File: src/rtl/ws_pkg.sv
// ws_pkg: state encodings, timing defaults and helpers shared by the GRB transmitter and receiver
package ws_pkg;

  // Receiver line-decoder states
  typedef enum logic [1:0] {
    SWAITRST = 2'd0,
    SREADY   = 2'd1,
    SHIGH    = 2'd2,
    SLOW     = 2'd3
  } ws_state_e;

  // Default timing at 50 MHz
  localparam int HI_THRESH_DEF    = 30;
  localparam int MIN_HI_DEF       = 5;
  localparam int MAX_HI_DEF       = 75;
  localparam int RESET_CYCLES_DEF = 2500;

  localparam int CNT_W  = 12;
  localparam int WORD_W = 24;
  localparam int BIT_W  = 5;
  localparam int PIX_W  = 3;

  // Word counter that sticks at its maximum instead of wrapping
  function automatic logic [PIX_W-1:0] sat_inc(input logic [PIX_W-1:0] v);
    return (v == {PIX_W{1'b1}}) ? v : v + 1'b1;
  endfunction

endpackage

File: src/rtl/ws_sync.sv
// ws_sync: two-flop synchronizer for the serial line plus rise/fall detection
module ws_sync (
  input  logic clk,
  input  logic reset,
  input  logic din,
  output logic ds,
  output logic rise,
  output logic fall
);

  logic s1;
  logic ds_q;

  // Synchronizer chain followed by one delayed copy for edge detection
  always_ff @(posedge clk or negedge reset) begin
    if (!reset) begin
      s1   <= 1'b0;
      ds   <= 1'b0;
      ds_q <= 1'b0;
    end else begin
      s1   <= din;
      ds   <= s1;
      ds_q <= ds;
    end
  end

  assign rise = ds & ~ds_q;
  assign fall = ~ds & ds_q;

endmodule

File: src/rtl/grb_receiver.sv
// grb_receiver: decodes a single-wire GRB pulse-width stream into 24-bit words with frame framing
module grb_receiver
  import ws_pkg::*;
#(
  parameter int HI_THRESH    = HI_THRESH_DEF,
  parameter int MIN_HI       = MIN_HI_DEF,
  parameter int MAX_HI       = MAX_HI_DEF,
  parameter int RESET_CYCLES = RESET_CYCLES_DEF
) (
  input  logic              clk,
  input  logic              reset,
  input  logic              din,
  output logic [WORD_W-1:0] grb,
  output logic              grbValid,
  output logic [PIX_W-1:0]  pixIdx,
  output logic              frameDone,
  output logic              err
);

  localparam logic [CNT_W-1:0] HI_C  = CNT_W'(HI_THRESH);
  localparam logic [CNT_W-1:0] MIN_C = CNT_W'(MIN_HI);
  localparam logic [CNT_W-1:0] MAX_C = CNT_W'(MAX_HI);
  localparam logic [CNT_W-1:0] RST_C = CNT_W'(RESET_CYCLES);

  logic ds;
  logic rise;
  logic fall;

  ws_state_e          state, state_n;
  logic [CNT_W-1:0]   cnt, cnt_n, inc;
  logic [WORD_W-1:0]  sh, sh_n, grb_n;
  logic [BIT_W-1:0]   bit_cnt, bit_n;
  logic [PIX_W-1:0]   wcnt, wc_n, pix_n;
  logic               valid_n, fd_n, err_n;
  logic               bit_v;
  logic               drop;

  ws_sync u_sync (
    .clk  (clk),
    .reset(reset),
    .din  (din),
    .ds   (ds),
    .rise (rise),
    .fall (fall)
  );

  // inc is the high-pulse length at a falling edge; a pulse still high
  // has reached inc+1 cycles
  always_comb begin
    inc     = cnt + 1'b1;
    bit_v   = inc >= HI_C;
    state_n = state;
    cnt_n   = inc;
    sh_n    = sh;
    bit_n   = bit_cnt;
    wc_n    = wcnt;
    grb_n   = grb;
    pix_n   = pixIdx;
    valid_n = 1'b0;
    fd_n    = 1'b0;
    err_n   = 1'b0;
    drop    = 1'b0;
    case (state)
      SWAITRST: begin
        if (ds) cnt_n = '0;
        else if (inc == RST_C) state_n = SREADY;
      end
      SREADY: begin
        cnt_n = '0;
        if (rise) state_n = SHIGH;
      end
      SHIGH: begin
        if (fall) begin
          if (inc < MIN_C) begin
            err_n   = 1'b1;
            drop    = 1'b1;
            state_n = SWAITRST;
          end else begin
            state_n = SLOW;
            sh_n    = {sh[WORD_W-2:0], bit_v};
            if (bit_cnt == BIT_W'(WORD_W - 1)) begin
              grb_n   = {sh[WORD_W-2:0], bit_v};
              valid_n = 1'b1;
              bit_n   = '0;
              pix_n   = wcnt;
              wc_n    = sat_inc(wcnt);
            end else begin
              bit_n = bit_cnt + 1'b1;
            end
          end
        end else if (inc + 1'b1 == MAX_C) begin
          err_n   = 1'b1;
          drop    = 1'b1;
          state_n = SWAITRST;
        end
      end
      SLOW: begin
        if (rise) begin
          state_n = SHIGH;
        end else if (inc == RST_C) begin
          state_n = SREADY;
          fd_n    = (bit_cnt == '0) && (wcnt != '0);
          err_n   = bit_cnt != '0;
          drop    = 1'b1;
        end
      end
      default: state_n = SWAITRST;
    endcase
    if (drop) begin
      sh_n  = '0;
      bit_n = '0;
      wc_n  = '0;
    end
    if (state_n != state) cnt_n = '0;
  end

  // State, counters, shift register and registered outputs
  always_ff @(posedge clk or negedge reset) begin
    if (!reset) begin
      state     <= SWAITRST;
      cnt       <= '0;
      sh        <= '0;
      bit_cnt   <= '0;
      wcnt      <= '0;
      grb       <= '0;
      pixIdx    <= '0;
      grbValid  <= 1'b0;
      frameDone <= 1'b0;
      err       <= 1'b0;
    end else begin
      state     <= state_n;
      cnt       <= cnt_n;
      sh        <= sh_n;
      bit_cnt   <= bit_n;
      wcnt      <= wc_n;
      grb       <= grb_n;
      pixIdx    <= pix_n;
      grbValid  <= valid_n;
      frameDone <= fd_n;
      err       <= err_n;
    end
  end

endmodule

File: config.mk
export PLATFORM = asap7
export DESIGN_NAME = grb_receiver
export DESIGN_NICKNAME = d
export VERILOG_FILES = /design/src/rtl/ws_pkg.sv /design/src/rtl/ws_sync.sv /design/src/rtl/grb_receiver.sv
export SDC_FILE = /design/constraint.sdc
export NUM_CORES = 1
export LEC_CHECK = 0
export ABC_AREA = 1
export BUFFER_PORTS_ARGS = -buffer_cell BUFx2_ASAP7_75t_R
export CORE_UTILIZATION = 40
export CORNER = BC
export DETAILED_ROUTE_END_ITERATION = 7
export GPL_TIMING_DRIVEN = 0
export PLACE_DENSITY_LB_ADDON = 0.2
export SLEW_MARGIN = 20
export SYNTH_ARGS = -nofsm -noshare
export SYNTH_HDL_FRONTEND = slang
export SYNTH_SLANG_ARGS = --single-unit
File: constraint.sdc
# times in ps, capacitances in fF
create_clock -name clk -period 880 [get_ports clk]
set_clock_uncertainty 10 [all_clocks]
set_input_delay 44 -clock clk [delete_from_list [all_inputs] [get_ports clk]]
set_output_delay 44 -clock clk [all_outputs]
set_load 3 [all_outputs]
==> flow_summary.rst, run 1 <==
.. list-table::
   :header-rows: 1

   * - Metric
     - Value
   * - Synthesized-area fraction occupied by and/or/nand/nor cells
     - 0.2434
   * - Initial core utilization
     - 0.4059
   * - Leading register cell type out of synthesis
     - DFFASRHQNx1
   * - Number of slew-limit violations in the final report
     - 0
   * - Initial DRC count
     - 83
   * - Crit path max-delay family
     - simple AND/OR/NAND/NOR gates
   * - Worst-Margin Slew
     - 88.28 ps
   * - Pin count of the biggest net entering global routing
     - 79
   * - Buffers plus inverters on the worst setup path
     - 2
   * - Setup TNS after final layout
     - 0 ps
   * - Worst Path Class, Setup
     - flip-flop to flip-flop
   * - Via count of the routed design
     - roughly 3.6k
   * - Combinational fraction of design power
     - 0.070
   * - Flop pwr share
     - 0.423
   * - Register clock-pin slew on the reported worst setup and hold paths
     - between 15 and 20 ps
   * - Wire length per cell after detailed routing
     - around 1.6 um
   * - Critical path startpoint category
     - flip-flop
   * - Switching power share of the total
     - 0.3278
   * - Aggregate global routing overflow
     - 0
   * - Post-CTS Setup Inserts
     - 0
   * - Half-perimeter wire length of the detailed placement result
     - 696.9 um
   * - Most used cell, CP
     - NOR2x2
   * - Type of element capturing the critical path
     - flip-flop
   * - Number of maximum-capacitance constraint violations
     - 0
   * - Maximum cell stage delay along the critical path
     - 59 ps
   * - Die width
     - between 10 and 15 um
   * - Cell Count Post-Placement
     - 583
   * - Peak fanout along the critical path
     - 10
   * - Antenna-violating nets left
     - 0
   * - IO Count
     - 33
   * - Register bit total from synthesis
     - 78
   * - Number of buffers added by the clock tree synthesis step
     - 9
   * - RD Place Congestion
     - 0.5285
   * - Master cell of the clock root buffer
     - BUFx4
   * - Number of nets in the final layout
     - roughly 510
   * - Area enclosed by the die boundary
     - 204.3 um^2
   * - Die height
     - between 10 and 15 um
   * - Area growth syn-to-layout
     - 18.09%
   * - Setup repair after global routing missed its margin
     - false
   * - Maximum count of clock buffers along a single path
     - 2
   * - Per-cell via count in the routed design
     - ~5.9
   * - Clock sink count
     - 78
   * - Run status
     - complete, no violations
   * - Depth of the worst register-to-register path
     - 13
   * - Via count of the first global-routing pass
     - between 3k and 4k
   * - Arithmetic-cell share of the synthesized area counting full adders, half adders and majority gates
     - 0
   * - Arrival time at the worst endpoint
     - 370 ps
   * - Fraction of the yosys area taken by sequential cells
     - 0.4891
   * - Cell Count, Final, Fillers Out
     - slightly above 600
   * - Startpoint of the most critical setup path
     - cnt[0]
   * - Capture instance of the worst register-to-register path
     - grb[21]
   * - Antenna Cells
     - 0
   * - Peak VDD IR
     - between 0.7 and 0.8 mV
   * - Internal Pwr Total
     - approximately 0.12 mW
   * - Remaining max-slew budget at the tightest pin
     - 0.7241
   * - Wire length of the first global-routing pass
     - roughly 1.6 mm
   * - Clock network latency to the later pin of the worst-skew pair
     - roughly 48 ps
   * - Post-Syn Instances
     - around 380
   * - Core Rows
     - 45
   * - Critical R2R Launch
     - cnt[0]
   * - Leakage power
     - 35.55 nW
   * - CP cell instances
     - NOR2x2 > NAND2x2 > NOR2x2 > NAND3x2 > XOR2x2 > AOI21x1 > NAND3x2 > NAND2x2 > NOR2x2 > BUFx4f > BUFx4f > NAND2x1 > OA21x2
   * - End point of the critical path
     - grb[21]
   * - Total power after layout
     - 0.1766 mW
   * - Required time of the critical path
     - between 900 and 1000 ps
   * - Post-synthesis instance area
     - 60.45 um^2
   * - Number of cells on the critical path
     - 13
   * - Total non-filler cell area in the finished layout
     - 71.38 um^2
   * - Average cell area after synthesis
     - 0.1574 um^2
   * - First-pass iteration count of the detailed router
     - 3
   * - Count of distinct cell types in the synthesized netlist
     - 36
   * - Period utilisation layout
     - 0.3919
   * - CTS tree
     - done
   * - Post-synthesis compound-gate area fraction
     - 0.1647
   * - Final Critical Period
     - 344.8 ps
   * - # H-tree levels
     - 3
   * - Max Clk Rate
     - 2.900 GHz
   * - Main combinational cell family by area after synthesis
     - simple AND/OR/NAND/NOR gates
   * - Port buffer count
     - 32
   * - Ratio of total power to cell area
     - roughly 2500 nW/um^2
   * - Gr usage total
     - 0.05969
   * - Switching pwr
     - ~0.058 mW
   * - Clock network power share
     - 0.508
   * - DRC violation count after routing
     - 0
   * - Routed WL
     - approximately 950 um
   * - Xor-xnor portion of the synthesized cell area
     - 0.01857
   * - Type of the most critical hold path
     - input pin to flip-flop
   * - Number of hold violations in the final report
     - 0
   * - Total of endpoints with negative setup slack in the final report
     - 0
   * - Cell Area, Placed
     - approximately 69 um^2
   * - Fraction of layout instances using a drive strength above 1
     - 0.2412
   * - Worst-case register-to-register setup slack
     - around 540 ps
   * - Yosys warning total
     - 1
   * - Core area
     - between 100 and 150 um^2
   * - Crit path max-delay cell type
     - DFFASRHQNx1
   * - Proportion of register bits with asynchronous set or reset after synthesis
     - 1.000
area by class of cell:
type	count	area, um^2
clock buffer	12	1.400
fill	773	77.55
buffer	15	2.158
clock inverter	4	0.3499
tie	78	3.412
tap	90	2.624
timing repair buffer	37	3.193
inverter	65	2.887
multi-input combinational	225	25.79
sequential	78	29.57
registers in the layout, indices dropped and copies added, names as in the netlist:
| signal | count |
|---|---|
| u_sync.ds_q | 1 |
| u_sync.ds | 1 |
| bit_cnt | 5 |
| wcnt | 3 |
| sh | 23 |
| cnt | 12 |
| err | 1 |
| grb | 24 |
| frameDone | 1 |
| state | 2 |
| u_sync.s1 | 1 |
| grbValid | 1 |
| pixIdx | 3 |
cells in the final DEF (no fill, tap or decap), types with 3 or more instances in the layout:
master / n
BUFx12f: 3
BUFx4: 10
AO21x1: 12
XOR2x2: 6
BUFx2: 39
OA21x2: 21
NAND3x1: 5
AND5x1: 3
NOR3x1: 17
OAI22x1: 25
INVx3: 3
NAND2x2: 6
AND2x2: 8
BUFx3: 4
NOR2x1: 33
DFFASRHQNx1: 78
TIEHIx1: 78
AND3x1: 5
BUFx16f: 3
INVx1: 63
NOR2x2: 8
OAI21x1: 12
NAND2x1: 41
AOI21x1: 12
metal layers:
| metal | wire length [um] | global-route usage | part of all wire | vias to the layer above |
|---|---|---|---|---|
| M1 | - | - | - | 1402 |
| M2 | 381 | 0.1293 | 0.40 | 2027 |
| M3 | 488 | 0.1206 | 0.52 | 113 |
| M4 | 54 | 0.02524 | 0.057 | 21 |
| M5 | 22 | 0.01634 | 0.023 | 0 |
| M6 | 0 | 0 | 0 | 0 |
| M7 | 0 | 0 | 0 | - |
cells by family (layout without fill, tap and decap cells):
group                     after synthesis  in the layout
other                                   1             78
AOI/OAI and AO/OA                      84             84
and+or+nand+nor                       134            134
DFF                                    78             78
xor gates and xnor gates                7              7
buffers and inverters                  80            133
metrics by stage:
stage	setup slack, ps	hold WS [ps]	utilization
floorplan	565.8	17.10	-
global placement	539.6	21.19	0.4618
detailed placement	537.5	21.63	0.4618
CTS	534.3	5.262	0.4745
global route	521.4	3.280	0.4793
finish	535.2	6.706	0.4793
cell usage after synthesis, types with 2 or more instances:
cell,n,area share
BUFx3,4,0.0058
AND3x1,5,0.0072
NAND2x1,41,0.059
NAND2x2,6,0.014
AND2x2,8,0.012
NAND3x1,5,0.013
BUFx12f,3,0.013
AOI21x1,12,0.023
AND4x1,2,0.0034
DFFASRHQNx1,78,0.49
AO21x1,12,0.017
OA21x2,21,0.035
NAND3x2,2,0.0096
INVx1,63,0.046
OAI22x1,25,0.060
NOR2x1,33,0.048
OAI21x1,12,0.023
NOR2x2,8,0.019
XOR2x2,6,0.016
BUFx2,3,0.0036
NOR3x1,17,0.045
AND5x1,3,0.0058
BUFx4f,2,0.0039
power groups by stage:
stage	clock network [mW]	registers, mW	logic (mW)
final	0.0897	0.0747	0.0123
after global routing	0.0954	0.0746	0.0132
after CTS	0.0917	0.0747	0.0109
after detailed placement	0	0.0770	0.0107
after global placement	0	0.0770	0.0107
after floorplan	0	0.0769	0.00753
worst min-delay path: stages:
cell	delay, ps
BUFx2	10
BUFx2	12
BUFx2	12
how the worst min path moves through the flow:
stage,endpoint,startpoint,depth (start not counted)
2_1_floorplan,bit_cnt[0],reset,0
3_3_place_gp,u_sync.ds,u_sync.s1,1
3_5_place_dp,u_sync.ds,u_sync.s1,1
4_1_cts,u_sync.s1,din,3
5_1_grt,u_sync.s1,din,3
6_report,u_sync.s1,din,3
repair_timing:
item                                   4_1_cts  5_1_grt
hold buffers                                 2        1
endpoints found under the hold margin        1       22
gates resized for setup                      0        0
(Power assumes the default switching activity.)
==> run 2: changes to the inputs <==
==> constraint.sdc (replaced) <==
# times in ps, capacitances in fF
create_clock -name clk -period 320 [get_ports clk]
set_clock_uncertainty 10 [all_clocks]
set_input_delay 16 -clock clk [delete_from_list [all_inputs] [get_ports clk]]
set_output_delay 16 -clock clk [all_outputs]
set_load 3 [all_outputs]
==> run 2 against run 1 <==
  * Critical path depth fell by 1
  * Setup slack got worse by 530 ps
  * Global-route usage rose by 0.068 points
  * Wire length rose by 2.2%
==> flow_summary.rst, run 2 (synthesis results as in run 1) <==
.. list-table::
   :header-rows: 1

   * - Metric
     - Value
   * - Cell Area, Placed
     - approximately 69 um^2
   * - Area growth syn-to-layout
     - 21.13%
   * - Antenna Cells
     - 0
   * - Die height
     - 14.29 um
   * - Fill cell instance count of the final layout
     - 770
   * - Routed WL
     - around 970 um
   * - Per-cell via count in the routed design
     - 5.845
   * - Via count of the first global-routing pass
     - between 3k and 4k
   * - Max Clk Rate
     - about 3.2 GHz
   * - Period utilisation layout
     - 0.9705
   * - Total power after layout
     - ~0.5 mW
   * - Post-route core utilization
     - 0.4916
   * - Master cell of the clock root buffer
     - BUFx4
   * - Number of hold violations in the final report
     - 0
   * - Crit path max-delay family
     - simple AND/OR/NAND/NOR gates
   * - Number of maximum-capacitance constraint violations
     - 0
   * - Number of buffers added by the clock tree synthesis step
     - 9
   * - Clock sink count
     - 78
   * - Critical path startpoint category
     - flip-flop
   * - Die width
     - around 14 um
   * - Antenna-violating nets left
     - 0
   * - Required time of the critical path
     - ~340 ps
   * - Port buffer count
     - 32
   * - Initial core utilization
     - 0.4059
   * - First-pass iteration count of the detailed router
     - 3
   * - Run status
     - complete, no violations
   * - Maximum count of clock buffers along a single path
     - 2
   * - Crit path max-delay cell type
     - DFFASRHQNx1
   * - Total non-filler cell area in the finished layout
     - roughly 73 um^2
   * - IO Count
     - 33
   * - Number of nets in the final layout
     - about 530
   * - Final Critical Period
     - ~310 ps
   * - Wire length of the first global-routing pass
     - ~1.6 mm
   * - Largest registers
     - grb (24), sh (23), cnt (12)
   * - Pin count of the biggest net entering global routing
     - 79
   * - Setup repair after global routing missed its margin
     - false
   * - WL M4
     - between 50 and 60 um
   * - Maximum cell stage delay along the critical path
     - between 50 and 60 ps
   * - Leakage power
     - about 38 nW
   * - CP cell instances
     - NOR2x2 > NAND2x2 > NOR2x2 > NAND3x2 > XOR2x2 > AOI21x1 > NAND3x2 > NAND2x2 > BUFx3 > BUFx12f > BUFx4 > OAI22x1
   * - Commonest cells after routing, fill and taps aside
     - DFFASRHQNx1 (78), TIEHIx1 (78), INVx1 (63), BUFx2 (45), NAND2x1 (41)
   * - Worst-Margin Slew
     - about 71 ps
   * - Ratio of total power to cell area
     - roughly 6700 nW/um^2
   * - Initial DRC count
     - 85
   * - Register bank with the most flops
     - grb
   * - Arrival time at the worst endpoint
     - ~330 ps
   * - Peak VDD IR
     - 2.187 mV
   * - Core area
     - about 150 um^2
   * - Number of slew-limit violations in the final report
     - 0
   * - CTS tree
     - done
   * - Type of the most critical hold path
     - input pin to async pin
   * - Wire length per cell after detailed routing
     - 1.543 um
   * - Number of flip-flops under the largest register name
     - 24
   * - Clock network latency to the later pin of the worst-skew pair
     - 48 ps
   * - Fraction of layout instances using a drive strength above 1
     - 0.2724
   * - DRC violation count after routing
     - 0
   * - Via count of the routed design
     - 3659
   * - Core Rows
     - 45
   * - Register clock-pin slew on the reported worst setup and hold paths
     - ~18 ps
   * - Half-perimeter wire length of the detailed placement result
     - ~700 um
   * - M2 Wirelength
     - around 380 um
   * - # H-tree levels
     - 3
   * - Buffers plus inverters on the worst setup path
     - 3
   * - RD Place Congestion
     - 0.5285
   * - Peak fanout along the critical path
     - 10
   * - Remaining max-slew budget at the tightest pin
     - 0.7782
   * - Aggregate global routing overflow
     - 0
   * - Total of endpoints with negative setup slack in the final report
     - 0
   * - Gr usage total
     - 0.06037
   * - Type of element capturing the critical path
     - flip-flop
   * - Length of routed M3 wiring
     - approximately 500 um
   * - Worst Path Class, Setup
     - flip-flop to flip-flop
   * - Area enclosed by the die boundary
     - a little over 200 um^2
-- run 2: layout make-up --
class / instances / area (um^2) / share of cell area
inverter: 65 / 2.887 / 0.03943
sequential: 78 / 29.57 / 0.4038
buffer: 13 / 1.983 / 0.02708
clock buffer: 12 / 1.400 / 0.01912
multi-input combinational: 225 / 25.79 / 0.3522
tie: 78 / 3.412 / 0.04659
clock inverter: 4 / 0.3499 / 0.004779
tap: 90 / 2.624 / 0.03584
timing repair buffer: 61 / 5.205 / 0.07109
-- run 2: per-layer routing --
| layer | GRT usage | share of wire |
|---|---|---|
| M3 | 0.1231 | 0.52 |
| M5 | 0.01634 | 0.024 |
| M2 | 0.1294 | 0.40 |
| M6 | 0 | 0 |
| M7 | 0 | 0 |
| M4 | 0.02562 | 0.059 |
-- run 2: power breakdown --
part	internal, mW	switching, mW
Clock	0.114	0.132
Sequential	0.203	0.00150
Combinational	0.0112	0.0263
-- run 2: what timing repair did --
| action | CTS | global route |
|---|---|---|
| setup buffers | 8 | 10 |
| endpoints found under the setup margin | 59 | 32 |
| resized for setup | 0 | 1 |
| pin swaps | 3 | 7 |
| hold endpoints to repair | 1 | 23 |
| hold buffers | 4 | 5 |
-- run 2: per-stage QoR --
stage | TNS [ps] | std cells | setup slack (ps) | hold slack, ps
4_1_cts | 0 | 611 | 2.281 | 0.9531
6_report | 0 | 626 | 9.426 | 5.434
3_5_place_dp | -626.4 | 583 | -22.50 | 7.132
2_1_floorplan | 0 | 461 | 5.817 | -10.90
5_1_grt | 0 | 626 | 0.1446 | 5.180
3_3_place_gp | -548.8 | 583 | -20.38 | 7.229
-- run 2: path summary, 6_finish.rpt --
kind	slack, ps	cells past startpoint	end	from
hold / removal	5	5	grb[16]	reset
max in group asynchronous	258	5	bit_cnt[1]	reset
setup reg to reg	9	12	sh[10]	cnt[0]
hold reg to reg	22	1	u_sync.ds	u_sync.s1
setup / recovery	9	12	sh[10]	cnt[0]
min in group clk	15	6	u_sync.s1	din
-- run 2: worst min-delay path: stages --
cell and delay (ps):
BUFx2 10, BUFx2 11, BUFx2 11, BUFx2 18
BUFx16f 20
